This run uses the IHP SG13G2 PDK with a modified .lib file. The gates' delay, capacitance and power values were changed, so the results differ from those of the original IHP SG13G2. The other PDK files (.lef, .gds, wire RC) are unchanged.

===== config.mk =====
export PLATFORM = ihp-sg13g2
export DESIGN_NAME = snitch_icache_req_arbiter
export DESIGN_NICKNAME = d
export VERILOG_FILES = /design/src/rtl/snitch_icache_pkg.sv /design/src/rtl/snitch_icache_req_arbiter_rr.sv /design/src/rtl/snitch_icache_req_arbiter.sv
export SDC_FILE = /design/constraint.sdc
export NUM_CORES = 1
export LEC_CHECK = 0
export CORE_AREA = 20 20 117 120
export DETAILED_ROUTE_END_ITERATION = 16
export DIE_AREA = 0 0 137 140
export DONT_BUFFER_PORTS = 1
export LIB_FILES = /design/modified/sg13g2_stdcell_typ_1p20V_25C.lib
export REMOVE_ABC_BUFFERS = 1
export SLEW_MARGIN = 15
export SYNTH_ARGS = -nofsm -noshare
export SYNTH_HDL_FRONTEND = slang
export SYNTH_SLANG_ARGS = --single-unit

===== constraint.sdc =====
create_clock -name clk_i -period 1.3 [get_ports clk_i]
set_input_delay 0.13 -clock clk_i [delete_from_list [all_inputs] [get_ports clk_i]]
set_output_delay 0.13 -clock clk_i [all_outputs]
set_load 0.02 [all_outputs]

===== src/rtl/snitch_icache_pkg.sv =====
// Shared types and helpers for the icache request arbiter.
// Holds the port-slice arithmetic and the derived cache ID width.
package snitch_icache_pkg;

    typedef enum logic {
        ArbFree,
        ArbLocked
    } arb_state_e;

    function automatic int unsigned id_width(
        input int unsigned ports,
        input int unsigned port_w
    );
        return ports * port_w;
    endfunction

    function automatic int unsigned slice_lo(
        input int unsigned port,
        input int unsigned w
    );
        return port * w;
    endfunction

endpackage


===== src/rtl/snitch_icache_req_arbiter_rr.sv =====
// Round-robin arbiter whose grant is held from a stalled request
// until it handshakes, so the winner's addr/id stay stable.
module snitch_icache_req_arbiter_rr
    import snitch_icache_pkg::*;
#(
    parameter int unsigned NumPorts = 2,
    parameter int unsigned IdxW     = $clog2(NumPorts)
) (
    input  logic                clk_i,
    input  logic                rst_ni,
    input  logic [NumPorts-1:0] req_i,
    input  logic                ready_i,
    output logic [IdxW-1:0]     idx_o,
    output logic                valid_o
);

    arb_state_e      state_q, state_d;
    logic [IdxW-1:0] ptr_q, ptr_d;
    logic [IdxW-1:0] lock_idx_q, lock_idx_d;
    logic [IdxW-1:0] pick;
    logic            found;

    // Scan a doubled index range so the search wraps from ptr_q.
    always_comb begin
        pick  = '0;
        found = 1'b0;
        for (int unsigned i = 0; i < 2 * NumPorts; i++) begin
            if (!found && req_i[i % NumPorts] &&
                i >= 32'(ptr_q) && i < 32'(ptr_q) + NumPorts) begin
                found = 1'b1;
                pick  = IdxW'(i % NumPorts);
            end
        end
    end

    always_comb begin
        state_d    = state_q;
        ptr_d      = ptr_q;
        lock_idx_d = lock_idx_q;
        valid_o    = |req_i;
        idx_o      = pick;
        unique case (state_q)
            ArbFree: begin
                if (valid_o && !ready_i) begin
                    state_d    = ArbLocked;
                    lock_idx_d = pick;
                end
            end
            ArbLocked: begin
                idx_o = lock_idx_q;
            end
            default: state_d = ArbFree;
        endcase
        if (valid_o && ready_i) begin
            state_d = ArbFree;
            if (32'(idx_o) == NumPorts - 1) begin
                ptr_d = '0;
            end else begin
                ptr_d = idx_o + IdxW'(1);
            end
        end
    end

    always_ff @(posedge clk_i or negedge rst_ni) begin
        if (!rst_ni) begin
            state_q    <= ArbFree;
            ptr_q      <= '0;
            lock_idx_q <= '0;
        end else begin
            state_q    <= state_d;
            ptr_q      <= ptr_d;
            lock_idx_q <= lock_idx_d;
        end
    end

    a_hold_while_locked : assert property (
        @(posedge clk_i) disable iff (!rst_ni)
        (state_q == ArbLocked) |-> req_i[lock_idx_q]
    );

endmodule


===== src/rtl/snitch_icache_req_arbiter.sv =====
// Shares one icache lookup port among NumPorts fetch front-ends and
// forks each cache response to every port named in its ID vector.
module snitch_icache_req_arbiter
    import snitch_icache_pkg::*;
#(
    parameter int unsigned NumPorts    = 2,
    parameter int unsigned PortIdWidth = 4,
    parameter int unsigned FetchAw     = 32,
    parameter int unsigned LineWidth   = 128,
    parameter int unsigned IdWidth     = id_width(NumPorts, PortIdWidth)
) (
    input  logic                            clk_i,
    input  logic                            rst_ni,
    input  logic [NumPorts*FetchAw-1:0]     in_addr_i,
    input  logic [NumPorts*PortIdWidth-1:0] in_id_i,
    input  logic [NumPorts-1:0]             in_valid_i,
    output logic [NumPorts-1:0]             in_ready_o,
    output logic [LineWidth-1:0]            in_rsp_data_o,
    output logic                            in_rsp_error_o,
    output logic [NumPorts*PortIdWidth-1:0] in_rsp_id_o,
    output logic [NumPorts-1:0]             in_rsp_valid_o,
    input  logic [NumPorts-1:0]             in_rsp_ready_i,
    output logic [FetchAw-1:0]              out_addr_o,
    output logic [IdWidth-1:0]              out_id_o,
    output logic                            out_valid_o,
    input  logic                            out_ready_i,
    input  logic [LineWidth-1:0]            out_rsp_data_i,
    input  logic                            out_rsp_error_i,
    input  logic [IdWidth-1:0]              out_rsp_id_i,
    input  logic                            out_rsp_valid_i,
    output logic                            out_rsp_ready_o
);

    localparam int unsigned IdxW = $clog2(NumPorts);

    logic [IdxW-1:0]     win;
    logic                win_valid;
    logic [NumPorts-1:0] need, done;
    logic [NumPorts-1:0] sent_q, sent_d;

    snitch_icache_req_arbiter_rr #(
        .NumPorts (NumPorts),
        .IdxW     (IdxW)
    ) i_rr (
        .clk_i   (clk_i),
        .rst_ni  (rst_ni),
        .req_i   (in_valid_i),
        .ready_i (out_ready_i),
        .idx_o   (win),
        .valid_o (win_valid)
    );

    always_comb begin
        out_valid_o = win_valid;
        out_addr_o  = '0;
        out_id_o    = '0;
        in_ready_o  = '0;
        for (int unsigned p = 0; p < NumPorts; p++) begin
            if (win == IdxW'(p)) begin
                out_addr_o = in_addr_i[slice_lo(p, FetchAw) +: FetchAw];
                out_id_o[slice_lo(p, PortIdWidth) +: PortIdWidth] =
                    in_id_i[slice_lo(p, PortIdWidth) +: PortIdWidth];
                in_ready_o[p] = win_valid & out_ready_i;
            end
        end
    end

    // Ports that do not need the response never hold up the fork.
    always_comb begin
        need = '0;
        for (int unsigned p = 0; p < NumPorts; p++) begin
            need[p] = |out_rsp_id_i[slice_lo(p, PortIdWidth) +: PortIdWidth];
        end
        in_rsp_id_o     = out_rsp_id_i;
        in_rsp_data_o   = out_rsp_data_i;
        in_rsp_error_o  = out_rsp_error_i;
        in_rsp_valid_o  = {NumPorts{out_rsp_valid_i}} & need & ~sent_q;
        done            = ~need | sent_q | in_rsp_ready_i;
        out_rsp_ready_o = out_rsp_valid_i & (&done);
        if (out_rsp_ready_o) begin
            sent_d = '0;
        end else begin
            sent_d = sent_q | (in_rsp_valid_o & in_rsp_ready_i);
        end
    end

    always_ff @(posedge clk_i or negedge rst_ni) begin
        if (!rst_ni) begin
            sent_q <= '0;
        end else begin
            sent_q <= sent_d;
        end
    end

    c_empty_rsp_id : cover property (
        @(posedge clk_i) disable iff (!rst_ni)
        out_rsp_valid_i && !(|out_rsp_id_i)
    );

endmodule


===== ihp-sg13g2_excerpts/config.mk =====
# Excerpt of ihp-sg13g2/config.mk
# A value set with ?= is a default, which the design's own settings replace.
export DONT_USE_CELLS += \
sg13g2_lgcp_1 \
sg13g2_sighold \
sg13g2_slgcp_1 \
sg13g2_dfrbp_2
export CORE_MARGIN ?= 17.5
export PLACE_DENSITY ?= 0.65
export MIN_ROUTING_LAYER    ?= Metal2
export MAX_ROUTING_LAYER    ?= Metal5

===== ihp-sg13g2_excerpts/tech.lef =====
# Excerpt of ihp-sg13g2/lef/sg13g2_tech.lef
LAYER Metal1
  TYPE ROUTING ;
  DIRECTION HORIZONTAL ;
  PITCH 0.42 ;
  WIDTH 0.16 ;
END Metal1
LAYER Metal2
  TYPE ROUTING ;
  DIRECTION VERTICAL ;
  PITCH 0.48 ;
  WIDTH 0.20 ;
END Metal2
LAYER Metal3
  TYPE ROUTING ;
  DIRECTION HORIZONTAL ;
  PITCH 0.42 ;
  WIDTH 0.20 ;
END Metal3
LAYER Metal4
  TYPE ROUTING ;
  DIRECTION VERTICAL ;
  PITCH 0.48 ;
  WIDTH 0.20 ;
END Metal4
LAYER Metal5
  TYPE ROUTING ;
  DIRECTION HORIZONTAL ;
  PITCH 0.42 ;
  WIDTH 0.20 ;
END Metal5
# Excerpt of ihp-sg13g2/lef/sg13g2_stdcell.lef
SITE CoreSite
  CLASS CORE ;
  SIZE 0.48 BY 3.78 ;
END CoreSite

===== ihp-sg13g2_excerpts/setRC.tcl =====
# Excerpt of ihp-sg13g2/setRC.tcl
# kohm/um and pF/um, for estimates until the routed wires are extracted.
set_layer_rc -layer Metal2 -resistance 2.53519E-03 -capacitance 1.69121E-04
set_layer_rc -layer Metal3 -resistance 1.54329E-03 -capacitance 1.82832E-04
set_layer_rc -layer Metal4 -resistance 6.31424E-04 -capacitance 1.66454E-04
set_layer_rc -layer Metal5 -resistance 6.84051E-04 -capacitance 8.57431E-05
set_wire_rc -signal -resistance 2.07259E-03 -capacitance 1.73072E-04
set_wire_rc -clock -resistance 2.48603E-03 -capacitance 1.44812E-04

===== ihp-sg13g2_excerpts/modified/cells.lib =====
/* modified .lib (not the original values) */
/* Excerpt of the modified library that the flow read. Cells: for some kinds of gate, the type with
   the most instances after synthesis of run 1. Some cells of the worst setup path after layout of
   run 1 are included. Some of that path's arcs have their delay table, with only the index points
   near the path's slews and loads. Of an arc's conditions, only those that set its delay on the
   path are kept. Further tables are examples, with their first few index points only. Other cells,
   attributes and tables are omitted. */
/* /design/modified/sg13g2_stdcell_typ_1p20V_25C.lib (modified) */
library (sg13g2_stdcell_typ_1p20V_25C) {
  delay_model : table_lookup;
  capacitive_load_unit (1,pf);
  leakage_power_unit : "1pW";
  time_unit : "1ns";
  voltage_unit : "1V";
  nom_voltage : 1.2;
  power_lut_template (POWER_7x7ds1) {
    variable_1 : input_transition_time;
    variable_2 : total_output_net_capacitance;
  }
  lu_table_template (TIMING_DELAY_7x7ds1) {
    variable_1 : input_net_transition;
    variable_2 : total_output_net_capacitance;
  }
  power_lut_template (passive_POWER_7x1ds1) {
    variable_1 : input_transition_time;
  }
  cell (sg13g2_a21o_2) {
    area : 14.5152;
    pin (X) {
      direction : "output";
      function : "((A1*A2)+B1)";
      max_capacitance : 0.6;
      timing () {
        related_pin : "B1";
        timing_sense : positive_unate;
        timing_type : combinational;
        when : "(A1 * !A2)";
        cell_rise (TIMING_DELAY_7x7ds1) {
          index_1 ("0.0186, 0.0966, 0.174");
          index_2 ("0.001, 0.0468");
          values ( \
            "0.0475572, 0.108154", \
            "0.0790237, 0.141155", \
            "0.0990054, 0.163709" \
          );
        }
      }
    }
    pin (A1) {
      direction : "input";
      capacitance : 0.00400025;
    }
    pin (A2) {
      direction : "input";
      capacitance : 0.00399148;
    }
    pin (B1) {
      direction : "input";
      capacitance : 0.00379297;
    }
  }
  cell (sg13g2_a21oi_1) {
    area : 9.072;
    cell_leakage_power : 69.831;
    pin (Y) {
      direction : "output";
      function : "!((A1*A2)+B1)";
      max_capacitance : 0.3;
    }
    pin (A1) {
      direction : "input";
      capacitance : 0.00415921;
    }
    pin (A2) {
      direction : "input";
      capacitance : 0.0042083;
    }
    pin (B1) {
      direction : "input";
      capacitance : 0.00397204;
    }
  }
  cell (sg13g2_and2_1) {
    area : 9.072;
    cell_leakage_power : 108.712;
    pin (X) {
      direction : "output";
      function : "(A*B)";
      max_capacitance : 0.3;
      timing () {
        related_pin : "A";
        timing_sense : positive_unate;
        timing_type : combinational;
        cell_rise (TIMING_DELAY_7x7ds1) {
          index_1 ("0.0186, 0.0966");
          index_2 ("0.001, 0.0234");
          values ( \
            "0.0875127, 0.178308", \
            "0.130003, 0.222083" \
          );
        }
      }
    }
    pin (A) {
      direction : "input";
      capacitance : 0.00345788;
    }
    pin (B) {
      direction : "input";
      capacitance : 0.00344912;
    }
  }
  cell (sg13g2_buf_1) {
    area : 7.2576;
    cell_leakage_power : 90.4599;
    pin (X) {
      direction : "output";
      function : "A";
      max_capacitance : 0.3;
      internal_power () {
        related_pin : "A";
        rise_power (POWER_7x7ds1) {
          index_1 ("0.0186, 0.0966, 0.174");
          index_2 ("0.001, 0.0234, 0.039");
          values ( \
            "0.00605729, 0.00649189, 0.00648072", \
            "0.00576963, 0.00612586, 0.00620726", \
            "0.0058099, 0.00607122, 0.00608036" \
          );
        }
      }
    }
    pin (A) {
      direction : "input";
      capacitance : 0.0024671;
    }
  }
  cell (sg13g2_buf_2) {
    area : 9.072;
    pin (X) {
      direction : "output";
      function : "A";
      max_capacitance : 0.6;
      timing () {
        related_pin : "A";
        timing_sense : positive_unate;
        timing_type : combinational;
        cell_rise (TIMING_DELAY_7x7ds1) {
          index_1 ("0.0186, 0.0966");
          index_2 ("0.001, 0.0468, 0.078");
          values ( \
            "0.058311, 0.13125, 0.176766", \
            "0.0972487, 0.171312, 0.216778" \
          );
        }
      }
    }
    pin (A) {
      direction : "input";
      capacitance : 0.00285499;
    }
  }
  cell (sg13g2_dfrbpq_1) {
    area : 48.9888;
    cell_leakage_power : 362.466;
    pin (Q) {
      direction : "output";
      function : "IQ";
      max_capacitance : 0.3;
      timing () {
        related_pin : "CLK";
        timing_sense : non_unate;
        timing_type : rising_edge;
        cell_rise (TIMING_DELAY_7x7ds1) {
          index_1 ("0.0186, 0.0966, 0.174");
          index_2 ("0.001, 0.0234");
          values ( \
            "0.143807, 0.203832", \
            "0.178372, 0.238926", \
            "0.201988, 0.26243" \
          );
        }
      }
    }
    pin (CLK) {
      direction : "input";
      capacitance : 0.00379446;
      internal_power () {
        rise_power (passive_POWER_7x1ds1) {
          index_1 ("0.0186, 0.0966, 0.174");
          values ( \
            "0.010384, 0.0100209, 0.0100457" \
          );
        }
      }
    }
    pin (D) {
      direction : "input";
      capacitance : 0.00194488;
    }
    pin (RESET_B) {
      direction : "input";
      capacitance : 0.00696872;
    }
    ff (IQ,IQN) {
      clear : "RESET_B'";
      clocked_on : "CLK";
      next_state : "D";
    }
  }
  cell (sg13g2_inv_1) {
    area : 5.4432;
    cell_leakage_power : 44.1022;
    pin (Y) {
      direction : "output";
      function : "!(A)";
      max_capacitance : 0.3;
      timing () {
        related_pin : "A";
        timing_sense : negative_unate;
        timing_type : combinational;
        cell_rise (TIMING_DELAY_7x7ds1) {
          index_1 ("0.0186, 0.0966, 0.174");
          index_2 ("0.001, 0.0234, 0.039");
          values ( \
            "0.0257059, 0.106121, 0.160171", \
            "0.0497917, 0.159224, 0.215427", \
            "0.0618241, 0.201288, 0.264046" \
          );
        }
      }
    }
    pin (A) {
      direction : "input";
      capacitance : 0.00318287;
    }
  }
  cell (sg13g2_mux2_1) {
    area : 18.144;
    cell_leakage_power : 310.387;
    pin (X) {
      direction : "output";
      function : "(!S*A0)+(S*A1)";
      max_capacitance : 0.3;
      timing () {
        related_pin : "S";
        timing_sense : negative_unate;
        timing_type : combinational;
        when : "(A0 * !A1)";
        cell_fall (TIMING_DELAY_7x7ds1) {
          index_1 ("0.0966, 0.174");
          index_2 ("0.0234, 0.039");
          values ( \
            "0.226097, 0.260534", \
            "0.246195, 0.280773" \
          );
        }
      }
      internal_power () {
        related_pin : "S";
        rise_power (POWER_7x7ds1) {
          index_1 ("0.0186, 0.0966, 0.174");
          index_2 ("0.001, 0.0234");
          values ( \
            "0.00707988, 0.00737675", \
            "0.00700864, 0.00729045", \
            "0.0069843, 0.00721089" \
          );
        }
      }
    }
    pin (A0) {
      direction : "input";
      capacitance : 0.00311422;
    }
    pin (A1) {
      direction : "input";
      capacitance : 0.00323076;
    }
    pin (S) {
      direction : "input";
      capacitance : 0.00565635;
    }
  }
  cell (sg13g2_nand3b_1) {
    area : 12.7008;
    cell_leakage_power : 122.417;
    pin (Y) {
      direction : "output";
      function : "!(!A_N*B*C)";
      max_capacitance : 0.3;
      timing () {
        related_pin : "A_N";
        timing_sense : positive_unate;
        timing_type : combinational;
        cell_rise (TIMING_DELAY_7x7ds1) {
          index_1 ("0.0186, 0.0966");
          index_2 ("0.001, 0.0234");
          values ( \
            "0.0455736, 0.099185", \
            "0.073328, 0.127465" \
          );
        }
      }
    }
    pin (A_N) {
      direction : "input";
      capacitance : 0.00257817;
    }
    pin (B) {
      direction : "input";
      capacitance : 0.00344878;
    }
    pin (C) {
      direction : "input";
      capacitance : 0.00346821;
    }
  }
  cell (sg13g2_nor2_1) {
    area : 7.2576;
    cell_leakage_power : 60.5342;
    pin (Y) {
      direction : "output";
      function : "!(A+B)";
      max_capacitance : 0.3;
      timing () {
        related_pin : "A";
        timing_sense : negative_unate;
        timing_type : combinational;
        cell_rise (TIMING_DELAY_7x7ds1) {
          index_1 ("0.0186, 0.0966");
          index_2 ("0.001, 0.0234");
          values ( \
            "0.0352362, 0.14525", \
            "0.0551129, 0.171394" \
          );
        }
      }
    }
    pin (A) {
      direction : "input";
      capacitance : 0.00422655;
    }
    pin (B) {
      direction : "input";
      capacitance : 0.00405749;
    }
  }
  cell (sg13g2_o21ai_1) {
    area : 9.072;
    cell_leakage_power : 129.173;
    pin (Y) {
      direction : "output";
      function : "!((A1+A2)*B1)";
      max_capacitance : 0.3;
      timing () {
        related_pin : "A1";
        timing_sense : negative_unate;
        timing_type : combinational;
        cell_rise (TIMING_DELAY_7x7ds1) {
          index_1 ("0.0186, 0.0966");
          index_2 ("0.001, 0.0234");
          values ( \
            "0.0775361, 0.259407", \
            "0.110604, 0.296997" \
          );
        }
      }
    }
    pin (A1) {
      direction : "input";
      capacitance : 0.00492246;
    }
    pin (A2) {
      direction : "input";
      capacitance : 0.00487728;
    }
    pin (B1) {
      direction : "input";
      capacitance : 0.00468606;
    }
  }
  cell (sg13g2_or3_1) {
    area : 12.7008;
    cell_leakage_power : 148.746;
    pin (X) {
      direction : "output";
      function : "(A+B+C)";
      max_capacitance : 0.3;
      timing () {
        related_pin : "A";
        timing_sense : positive_unate;
        timing_type : combinational;
        cell_rise (TIMING_DELAY_7x7ds1) {
          index_1 ("0.0186, 0.0966, 0.174");
          index_2 ("0.001, 0.0234, 0.039");
          values ( \
            "0.100062, 0.204905, 0.272656", \
            "0.163435, 0.268889, 0.336578", \
            "0.20652, 0.313667, 0.381297" \
          );
        }
      }
    }
    pin (A) {
      direction : "input";
      capacitance : 0.00345033;
    }
    pin (B) {
      direction : "input";
      capacitance : 0.00336175;
    }
    pin (C) {
      direction : "input";
      capacitance : 0.0031961;
    }
  }
}

(results with the modified .lib)
# Yosys cells after proc, flatten, opt, wreduce, memory -nomap -nowiden
# Cells that the tools add are included.
[word_totals]
regBits = 5
inputBits = 217
output_inout_bits = 183
wordCells = 58
[op_classes]
n_addsub = 2
n_lt_le_gt_ge = 5
muxes = 17
bitwise_logic = 11
reduce_logical = 19
[op_table]
columns = ["cell", "n"]
rows = [
  ["$lt A1 B32 Y1 const A", 2],
  ["$lt A2 B32 Y1 const A", 2],
  ["$mux W32", 1],
  ["$mux W1", 13],
  ["$logic_and A1 B1 Y1", 10],
  ["$mux W4", 2],
  ["$reduce_or A4 Y1", 2],
  ["$and A2 B2 Y2", 3],
  ["$or A2 B2 Y2", 3],
  ["$logic_not A1 Y1", 4],
  ["$not A2 Y2", 2],
  ["$reduce_and A2 Y1", 2],
  ["$add A1 B2 Y3 const B", 1],
  ["$and A1 B1 Y1", 2],
  ["$mux W2", 1],
  ["$reduce_or A2 Y1", 1],
  ["$add A1 B1 Y1 const B", 1],
  ["$ge A1 B1 Y1 const A", 1],
  ["$not A1 Y1", 1],
]

# Longest topological paths before layout
# Gate-level depths: netlist of run 1.
[depth]
word_depth = 19
depth_mapped = 5
ltp_nobuf = 3

# Modules after synthesis
# A second synthesis of run 1 with hierarchy kept.
[hier_totals]
cells_unflattened = 223
area_unflattened_um2 = 2300.5
[modules_own_cells]
columns = ["mod", "n_inst", "cells_per_inst", "area_per_inst_um2", "seq_area_each_um2"]
rows = [
  ["snitch_icache_req_arbiter", 1, 201, 1983.1, 98.0],
  ["snitch_icache_req_arbiter_rr", 1, 22, 317.5, 147.0],
]

# Worst setup path before layout of run 1
# No wires, ideal clock.
[synth_timing]
kind = "reg-to-output"
from = "register i_rr.state_q"
to = "output port out_addr_o[12]"
arrival_time_ps = 787
t_required_ps = 1170
path_slack_ps = 383
stages_incl_launch_ff = 6
path_buffers = 2
path_cell_list = "dfrbpq_1 > and2_1 > a21o_2 > buf_16 > buf_16 > mux2_1"
[synth_via]
elab_chain_cells = 2
[synth_rtl]
columns = ["element", "line_no", "source"]
rows = [
  ["from (decl)", "snitch_icache_req_arbiter_rr.sv:17", "arb_state_e state_q, state_d;"],
  ["from (signal assigned)", "snitch_icache_req_arbiter_rr.sv:66", "state_q <= ArbFree;"],
  ["from (signal assigned)", "snitch_icache_req_arbiter_rr.sv:70", "state_q <= state_d;"],
  ["$mux W1", "snitch_icache_req_arbiter_rr.sv:42", "unique case (state_q)"],
  ["$mux W32", "snitch_icache_req_arbiter.sv:59", "if (win == IdxW'(p)) begin"],
  ["to (decl)", "snitch_icache_req_arbiter.sv:23", "output logic [FetchAw-1:0] out_addr_o,"],
]
# No other way between the ends.

# Worst setup path in the final report of run 1
[layout_timing]
from = "register i_rr.state_q"
to = "output port out_addr_o[22]"
# The elaborated chain is that of the path after synthesis.

# Use of the excerpt's cells after synthesis of run 1
[synth_cells_by_type]
columns = ["lib_cell", "n", "total_area_um2"]
rows = [
  ["buf_1", 137, 994.3],
  ["mux2_1", 24, 435.5],
  ["and2_1", 9, 81.6],
  ["dfrbpq_1", 5, 244.9],
  ["nor2_1", 4, 29.0],
  ["inv_1", 4, 21.8],
  ["a21oi_1", 3, 27.2],
  ["nand3b_1", 2, 25.4],
  ["or3_1", 2, 25.4],
  ["o21ai_1", 2, 18.1],
  ["a21o_2", 1, 14.5],
  ["other types (12)", 25, 468.0],
  ["total", 218, 2385.9],
]

# Slew, load and delay along the final worst setup path of run 1
# Loads are pin plus wire capacitance. Wire resistance can move a delay away from a plain table lookup.
[layout_launch]
kind = "reg-to-output"
launch_clock_arrival_ns = 0.1677
[layout_path_arcs]
columns = ["lib_cell", "pins", "edges", "input_wire_delay_ns", "input_transition_ns", "output_load_pF", "cell_delay_ns", "t_out_ns"]
rows = [
  ["dfrbpq_1", "CLK->Q", "rise->rise", 0.0000, 0.0346, 0.0181, 0.1967, 0.3644],
  ["and2_1", "A->X", "rise->rise", 0.0001, 0.0746, 0.0094, 0.1522, 0.5167],
  ["a21o_2", "B1->X", "rise->rise", 0.0001, 0.0668, 0.0255, 0.0996, 0.6164],
  ["buf_2", "A->X", "rise->rise", 0.0001, 0.0571, 0.0066, 0.0865, 0.7030],
  ["buf_2", "A->X", "rise->rise", 0.0000, 0.0279, 0.0700, 0.1690, 0.8720],
  ["mux2_1", "S->X", "rise->fall", 0.0018, 0.1545, 0.0264, 0.2476, 1.1214],
]
[layout_path_end]
arrival_time_ns = 1.1218
t_required_ns = 1.1700
path_slack_ns = 0.0482

(results with the modified .lib)
==> results of run 1 <==
-- state kept, by name, indices dropped and copies added (netlist names) --
signal	cells
i_rr.state_q	1
sent_q	2
i_rr.lock_idx_q	1
i_rr.ptr_q	1
-- per-stage QoR --
stage / util, % / hold slack (ps) / total power [mW] / cell area [sq um]
after detailed placement: 14.1 / 209 / 0.633 / 1280
after CTS: 14.7 / 25.3 / 0.811 / 1340
after global routing: 14.8 / 23.0 / 0.835 / 1350
after floorplan: - / 196 / 0.553 / 1230
final: 14.8 / 23.5 / 0.811 / 1350
after global placement: 13.9 / 207 / 0.620 / 1270
-- timing repair --
| action | 4_1_cts | 5_1_grt |
|---|---|---|
| hold buffers | 0 | 0 |
| endpoints found under the setup margin | 8 | 1 |
| resized for setup | 1 | 1 |
-- per-layer routing --
layer	routed length, microns	GRT usage [%]	part of all wire (%)
Metal2	11300	36.5	48
Metal4	787	1.87	3.3
Metal3	11700	27.7	49
Metal5	0	0	0
-- worst reg2reg max path, delay by kind of cell, from the launching register on --
kind                   cells  stage delay [ps]
AOI/OAI and AO/OA          2              320
buffers and inverters      2              220
DFF                        1              190
and+or+nand+nor            1              120
-- cell usage in the layout, fill, tap and decap left out, drive strengths merged --
cell type  instances
a21o               1
a21oi              3
a22oi              2
and2               9
and3               1
buf               11
dfrbpq             5
inv                4
mux2              32
nand2              1
nand2b             2
nand3              1
nand3b             2
nor2               4
nor2b              1
nor3               2
nor4               2
o21ai              2
or2                1
or3                2
-- where the power goes --
part	internal, mW	switching, mW
combinational	0.139	0.261
clock	0.119	0.0609
sequential	0.221	0.0108
total	0.478	0.332
-- Yosys cell counts, types with 3 or more instances --
library cell	count	area [sq um]
buf_16	3	136
a21oi_1	3	27.2
nor2_1	4	29.0
and2_1	9	81.6
dfrbpq_1	5	245
mux2_2	8	160
inv_1	4	21.8
mux2_1	24	435
buf_1	137	994
-- logic make-up (layout without fill, tap and decap cells) --
family	after synthesis	count (layout)	share of synthesized area, %
flip-flops	5	5	10.3
buffers and inverters	145	15	49.3
AND/OR/NAND/NOR	28	28	12.1
AO/OA/AOI/OAI	8	8	3.42
multiplexers	32	32	24.9
-- worst max-delay path by stage --
| stage | startpoint | endpoint | slack (ps) | depth (start not counted) |
|---|---|---|---|---|
| floorplan | i_rr.state_q | out_id_o[4] | 250 | 3 |
| detailed placement | i_rr.state_q | out_addr_o[22] | 120 | 5 |
| global placement | i_rr.state_q | out_addr_o[8] | 280 | 4 |
| finish | i_rr.state_q | out_addr_o[22] | 50 | 5 |
| global route | i_rr.state_q | out_addr_o[22] | 0.7 | 5 |
| CTS | i_rr.state_q | out_addr_o[22] | 50 | 5 |
-- cell type report --
| cell class | instances | area (sq um) |
|---|---|---|
| clock buffer | 4 | 58.1 |
| fill | 684 | 7770 |
| inverter | 4 | 21.8 |
| multi-input combinational | 68 | 967 |
| sequential | 5 | 245 |
| timing repair buffer | 7 | 54.4 |
==> run_results.csv, run 1 <==
group,metric,value,unit
finish,antennaDiodeCount,0,
drt,viasPerCell,10.2,
synth,netlist_area,2390,sq um
hold_path,hold_end,"sent_q[0]",
hold_path,min_from,"out_rsp_valid_i",
clock_tree,clk_latency,180,ps
drt,dr_total_vias,894,
critical_path,crit_family,"buffers and inverters",
floorplanning,fp.dieArea,19200,sq um
clock_tree,cts_sinks,5,
timing,rsz0062_at_grt,"no",
hold_path,hold_depth,1,
timing,slew_headroom,88.7,%
floorplanning,io_pins,400,
synth,synthFlopType,"dfrbpq_1",
timing,setup_viol,0,
placement,dpl.cell_count,84,
timing,drv_slew,0,
critical_path,path_max_fanout,8,
drt,drt-wirelength-per-cell,271,microns
timing,skew,7.78,ps
timing,fin_crit,1250,ps
critical_path,cp-start-kind,"register",
pwr,peakVddDrop,2450,uV
flow_run,drv_cap,0,
clock_tree,cts_tree,"done",
critical_path,endpoint_kind,"output port",
critical_path,crit_arrival,1120,ps
floorplanning,fp-row-count,25,
synth,synth_seq_cells,5,
floorplanning,start_util,26.2,%
drt,first_pass_iters,4,
critical_path,cpPeakStageDelay,250,ps
timing,setup_slack,48.2,ps
finish,nNetsFinal,306,
critical_path,path_cells,"and2_1, a21o_2, buf_2, buf_2, mux2_1",
floorplanning,die_x,137,microns
synth,syn_inst,218,
timing,tns,0,ps
clock_tree,cts_root_buf,"buf_4",
synth,yosysSeqAreaShare,10.3,%
critical_path,r2r_slack,300,ps
timing,tightest_slew,284,ps
finish,layout-drive-gt1-share,20.5,%
clock_tree,clkTransAtPathRegs,40,ps
pwr,power_density,603,nW/um^2
hold_path,min_path_type,"in2reg",
timing,finalHoldViolCount,0,
finish,final_cells,88,
global_routing,grt_remaining_overflow,0,
critical_path,cp_common_cell,"buf_2",
drt,drtAntennaViolNets,0,
timing,fmax,0.799,GHz
critical_path,r2r_start,"i_rr.state_q",
drt,totalWireLength,23800,microns
critical_path,crit_slowest_cell,"mux2_1",
synth,yosysWarnings,1,
critical_path,worstSetupPathType,"reg2out",
pwr,p_leak,507,nW
placement,gp_congestion,0.982,
clock_tree,cts_setup_buffers,0,
finish,syn_to_final_growth,-43.6,%
synth,ys_types,23,
clock_tree,clk_path_buf_depth,2,
clock_tree,cts.htree.levels,1,
floorplanning,core-area,9120,sq um
clock_tree,cts_made_buffers,3,
critical_path,r2r-end,"i_rr.ptr_q",
critical_path,cp_num_buf_inv,2,
global_routing,track_usage,16.2,%
timing,min_period_over_period,96.3,%
global_routing,grt_pass1_wl,26300,microns
timing,drv_fanout,0,
placement,port_buffers,0,
outcome,status,"complete, no violations",
synth,synth_area_per_cell,10.9,sq um
critical_path,ff2ff_path_depth,5,
placement,place_hpwl,23500,microns
drt,drt_iter0_markers,44,
floorplanning,chipHeight,140,microns
placement,post-place-ws,117,ps
global_routing,grt_pass1_vias,824,
drt,drc,0,
floorplanning,tap_cells,0,
global_routing,grt_max_degree,9,
critical_path,cp.required,1170,ps
global_routing,antenna_found_initial,0,
Power figures use the tool's default switching activity.
==> inputs of run 2 (changes only) <==
==> constraint.sdc (replaced) <==
create_clock -name clk_i -period 1.3 [get_ports clk_i]
set_input_delay 0.065 -clock clk_i [delete_from_list [all_inputs] [get_ports clk_i]]
set_output_delay 0.065 -clock clk_i [all_outputs]
set_load 0.02 [all_outputs]
(results with the modified .lib)
==> run 2 against run 1 <==
- combinational power grew 5.7%
- non-clock buffer count increased by 3
- critical path depth is 1 lower
- critical endpoint is now out_addr_o[13]
- highest routed layer unchanged
==> run_results.csv, run 2 (same netlist as run 1, synthesis figures left out) <==
group,metric,value,unit
outcome,status,"complete, no violations",
critical_path,endpoint_kind,"output port",
floorplanning,chipHeight,140,microns
finish,syn_to_final_growth,-40.2,%
pwr,power_density,582,nW/um^2
clock_tree,hold_buffers,5,
floorplanning,fp-row-count,25,
global_routing,grt_pass1_vias,912,
drt,drtAntennaViolNets,0,
global_routing,grt_remaining_overflow,0,
drt,totalWireLength,23800,microns
critical_path,cp.required,1240,ps
critical_path,cp-start-kind,"register",
floorplanning,start_util,26.2,%
drt,drt-metal2-wl,11400,microns
critical_path,worstSetupPathType,"reg2out",
pwr,peakVddDrop,3160,uV
clock_tree,cts_tree,"done",
drt,first_pass_iters,4,
clock_tree,cts.htree.levels,1,
clock_tree,clkTransAtPathRegs,40,ps
drt,dr_wl_metal4,604,microns
finish,nNetsFinal,309,
timing,fmax,0.809,GHz
hold_path,hold_end,"i_rr.lock_idx_q",
finish,regMostFlops,"sent_q",
timing,finalHoldViolCount,0,
placement,place_hpwl,23400,microns
timing,drv_fanout,0,
timing,min_period_over_period,95.1,%
floorplanning,core-area,9120,sq um
hold_path,min_from,"in_valid_i[1]",
drt,drt_iter0_markers,59,
drt,dr_total_vias,893,
pwr,finalPower,0.831,mW
critical_path,crit_arrival,1170,ps
critical_path,ff2ff_path_depth,3,
critical_path,r2r_slack,250,ps
critical_path,r2r-end,"sent_q[1]",
flow_run,drv_cap,0,
global_routing,track_usage,16.3,%
finish,layout-drive-gt1-share,19.8,%
placement,port_buffers,0,
timing,skew,5.47,ps
floorplanning,fp.dieArea,19200,sq um
timing,slew_headroom,89.1,%
placement,gp_congestion,0.982,
hold_path,hold_depth,2,
timing,tns,0,ps
floorplanning,die_x,137,microns
global_routing,grt_max_degree,9,
drt,viasPerCell,9.81,
drt,drt-wirelength-per-cell,262,microns
timing,fin_crit,1240,ps
clock_tree,cts_root_buf,"buf_4",
critical_path,r2r_start,"sent_q[0]",
clock_tree,cts_sinks,5,
finish,largest_reg_flops,2,
pwr,p_leak,503,nW
drt,wl_metal3,11800,microns
critical_path,path_max_fanout,8,
critical_path,crit_start,"i_rr.state_q",
floorplanning,io_pins,400,
hold_path,min_path_type,"in2reg",
floorplanning,tap_cells,0,
finish,antennaDiodeCount,0,
global_routing,grt_pass1_wl,26600,microns
clock_tree,cts_resized,0,
timing,setup_viol,0,
clock_tree,clk_path_buf_depth,2,
timing,rsz0062_at_grt,"no",
timing,tightest_slew,274,ps
clock_tree,cts_setup_buffers,0,
timing,drv_slew,0,
clock_tree,clk_latency,170,ps
finish,final_cell_mix,"mux2_1 (24), and2_1 (9), mux2_2 (8), dlygate4sd3_1 (5), dfrbpq_1 (5)",
drt,drc,0,
global_routing,antenna_found_initial,0,
clock_tree,cts_made_buffers,3,
finish,layout_commonest_cell,"mux2_1",
run 2: cell count changes in the layout (fill, tap and decap cells not counted), sizes merged:
cell         delta
buf             -2
dlygate4sd3     +5
run 2: final cells by class:
class / instances / area, sq um
Multi-Input combinational cell: 68 / 965
Sequential cell: 5 / 245
Timing Repair Buffer: 10 / 138
Fill cell: 682 / 7690
Clock buffer: 4 / 58.1
Inverter: 4 / 21.8
run 2: worst max-delay path by stage:
stage,end,cells after the start
after global routing,out_addr_o[13],4
after detailed placement,out_addr_o[13],4
after floorplan,out_id_o[4],3
after CTS,out_addr_o[13],4
after global placement,out_addr_o[13],4
final,out_addr_o[13],4
run 2: routing by layer:
metal | vias up | part of all wire [%] | track usage, %
Metal1 | 314 | - | -
Metal2 | 553 | 48 | 37.3
Metal3 | 26 | 49 | 28.1
Metal4 | 0 | 2.5 | 0.985
Metal5 | - | 0 | 0
run 2: report_power, final:
| part | internal [mW] | switching [mW] |
|---|---|---|
| Combinational | 0.156 | 0.267 |
| Sequential | 0.220 | 0.00969 |
| Clock | 0.119 | 0.0594 |
| Total | 0.495 | 0.336 |
run 2: critical path: stages (launching register included):
cell and delay, ps:
dfrbpq_1 200, and2_1 160, a21o_2 130, buf_1 240, mux2_1 260
run 2: through the flow:
step | util [%] | cell area (sq um) | worst slack (ps) | hold WS (ps) | instances
finish | 15.7 | 1430 | 63.7 | 16.8 | 91
global route | 15.7 | 1430 | 6.95 | 5.96 | 91
CTS | 15.7 | 1430 | 61.3 | 5.87 | 91
detailed placement | 14.1 | 1290 | 256 | 130 | 82
global placement | 14.1 | 1290 | 288 | 130 | 82
floorplan | - | 1230 | 311 | 130 | 77
==> inputs of run 3 (changes only) <==
--- a/config.mk
+++ b/config.mk
@@ -10,7 +10,9 @@
 export DIE_AREA = 0 0 137 140
 export DONT_BUFFER_PORTS = 1
 export LIB_FILES = /design/modified/sg13g2_stdcell_typ_1p20V_25C.lib
+export RECOVER_POWER = 50
 export REMOVE_ABC_BUFFERS = 1
+export SKIP_CTS_REPAIR_TIMING = 1
 export SLEW_MARGIN = 15
 export SYNTH_ARGS = -nofsm -noshare
 export SYNTH_HDL_FRONTEND = slang
(results with the modified .lib)
==> run 3 against run 2 <==
- fmax barely moved
- sequential share of layout area did not move
- non-clock buffer count did not move
- highest routed layer unchanged
- sequential power barely moved
- critical endpoint unchanged
- utilization did not move
- final area did not move
- global-route usage barely moved
- largest power group unchanged
- combinational power barely moved
==> run_results.csv, run 3 (same netlist as run 1, synthesis figures left out) <==
group,metric,value,unit
clock_tree,cts_sinks,5,
finish,final_cell_mix,"mux2_1 (24), and2_1 (9), mux2_2 (8), dlygate4sd3_1 (5), dfrbpq_1 (5)",
clock_tree,clk_latency,170,ps
global_routing,antenna_found_initial,0,
critical_path,ff2ff_path_depth,3,
finish,layout-drive-gt1-share,19.8,%
hold_path,hold_depth,2,
critical_path,worstSetupPathType,"reg2out",
timing,drv_fanout,0,
critical_path,r2r_start,"sent_q[0]",
floorplanning,core-area,9120,sq um
drt,first_pass_iters,4,
finish,antennaDiodeCount,0,
timing,fmax,0.809,GHz
clock_tree,cts_tree,"done",
floorplanning,fp-row-count,25,
drt,wl_metal3,11800,microns
finish,largest_reg_flops,2,
timing,finalHoldViolCount,0,
timing,fin_crit,1240,ps
floorplanning,die_x,137,microns
hold_path,min_from,"in_valid_i[1]",
placement,post-place-ws,256,ps
pwr,power_density,582,nW/um^2
clock_tree,cts.htree.levels,1,
finish,final_core_util,15.7,%
drt,totalWireLength,23800,microns
placement,gp_congestion,0.982,
critical_path,cp-start-kind,"register",
finish,layout_commonest_cell,"mux2_1",
critical_path,crit_arrival,1170,ps
timing,tns,0,ps
floorplanning,chipHeight,140,microns
timing,drv_slew,0,
floorplanning,io_pins,400,
global_routing,grt_max_degree,9,
critical_path,cp.required,1240,ps
pwr,peakVddDrop,3160,uV
clock_tree,cts_root_buf,"buf_4",
finish,design_area,1430,sq um
drt,dr_wl_metal4,1240,microns
global_routing,grt_pass1_vias,878,
pwr,p_leak,503,nW
clock_tree,cts_made_buffers,3,
critical_path,r2r_slack,250,ps
drt,drt-metal2-wl,10800,microns
floorplanning,start_util,26.2,%
placement,dpl_cell_area,1290,sq um
finish,regMostFlops,"sent_q",
flow_run,drv_cap,0,
finish,fillCellCount,681,
timing,slew_headroom,88.7,%
timing,setup_slack,63.3,ps
placement,dpl.cell_count,82,
placement,place_hpwl,23400,microns
critical_path,r2r-end,"sent_q[1]",
global_routing,grt_remaining_overflow,0,
finish,nNetsFinal,309,
global_routing,track_usage,16.3,%
clock_tree,clkTransAtPathRegs,40,ps
placement,port_buffers,0,
timing,tightest_slew,283,ps
outcome,status,"complete, no violations",
finish,syn_to_final_growth,-40.2,%
drt,viasPerCell,9.81,
finish,final_cells,91,
critical_path,path_max_fanout,8,
global_routing,grt_pass1_wl,26500,microns
hold_path,hold_end,"i_rr.lock_idx_q",
timing,min_period_over_period,95.1,%
clock_tree,clk_path_buf_depth,2,
timing,skew,5.48,ps
drt,drt_iter0_markers,59,
floorplanning,fp.dieArea,19200,sq um
timing,setup_viol,0,
timing,rsz0062_at_grt,"no",
drt,drtAntennaViolNets,0,
drt,drc,0,
floorplanning,tap_cells,0,
hold_path,min_path_type,"in2reg",
drt,drt-wirelength-per-cell,262,microns
critical_path,endpoint_kind,"output port",
drt,dr_total_vias,893,
-- run 3: final cells by class --
class                      count  area, sq um  share of cell area, %
sequential                     5          245                   17.2
timing repair buffer          10          138                   9.66
multi-input combinational     68          965                   67.6
clock buffer                   4         58.1                   4.07
inverter                       4         21.8                   1.52
-- run 3: worst max-delay path, stage by stage (launching register included) --
cell	delay, ps
dfrbpq_1	200
and2_1	160
a21o_2	130
buf_1	240
mux2_1	260
-- run 3: layer usage --
layer / GRT usage [%] / vias to the layer above / part of all wire (%)
Metal1: - / 314 / -
Metal2: 36.6 / 541 / 45
Metal3: 28.0 / 38 / 49
Metal4: 1.63 / 0 / 5.2
Metal5: 0 / - / 0
-- run 3: per-stage QoR --
step / hold WS (ps) / power, mW
finish: 16.8 / 0.832
global placement: 130 / 0.638
detailed placement: 130 / 0.642
global route: 5.96 / 0.867
floorplan: 130 / 0.553
CTS: -42.8 / 0.821
-- run 3: worst max-delay path by stage --
stage | from | cells after the start | to
final | i_rr.state_q | 4 | out_addr_o[13]
after global routing | i_rr.state_q | 4 | out_addr_o[13]
after CTS | i_rr.state_q | 4 | out_addr_o[13]
after detailed placement | i_rr.state_q | 4 | out_addr_o[13]
after global placement | i_rr.state_q | 4 | out_addr_o[13]
after floorplan | i_rr.state_q | 3 | out_id_o[4]
-- run 3: where the power goes --
part           switching, mW  internal [mW]
combinational          0.267          0.156
clock                 0.0594          0.119
sequential           0.00995          0.220
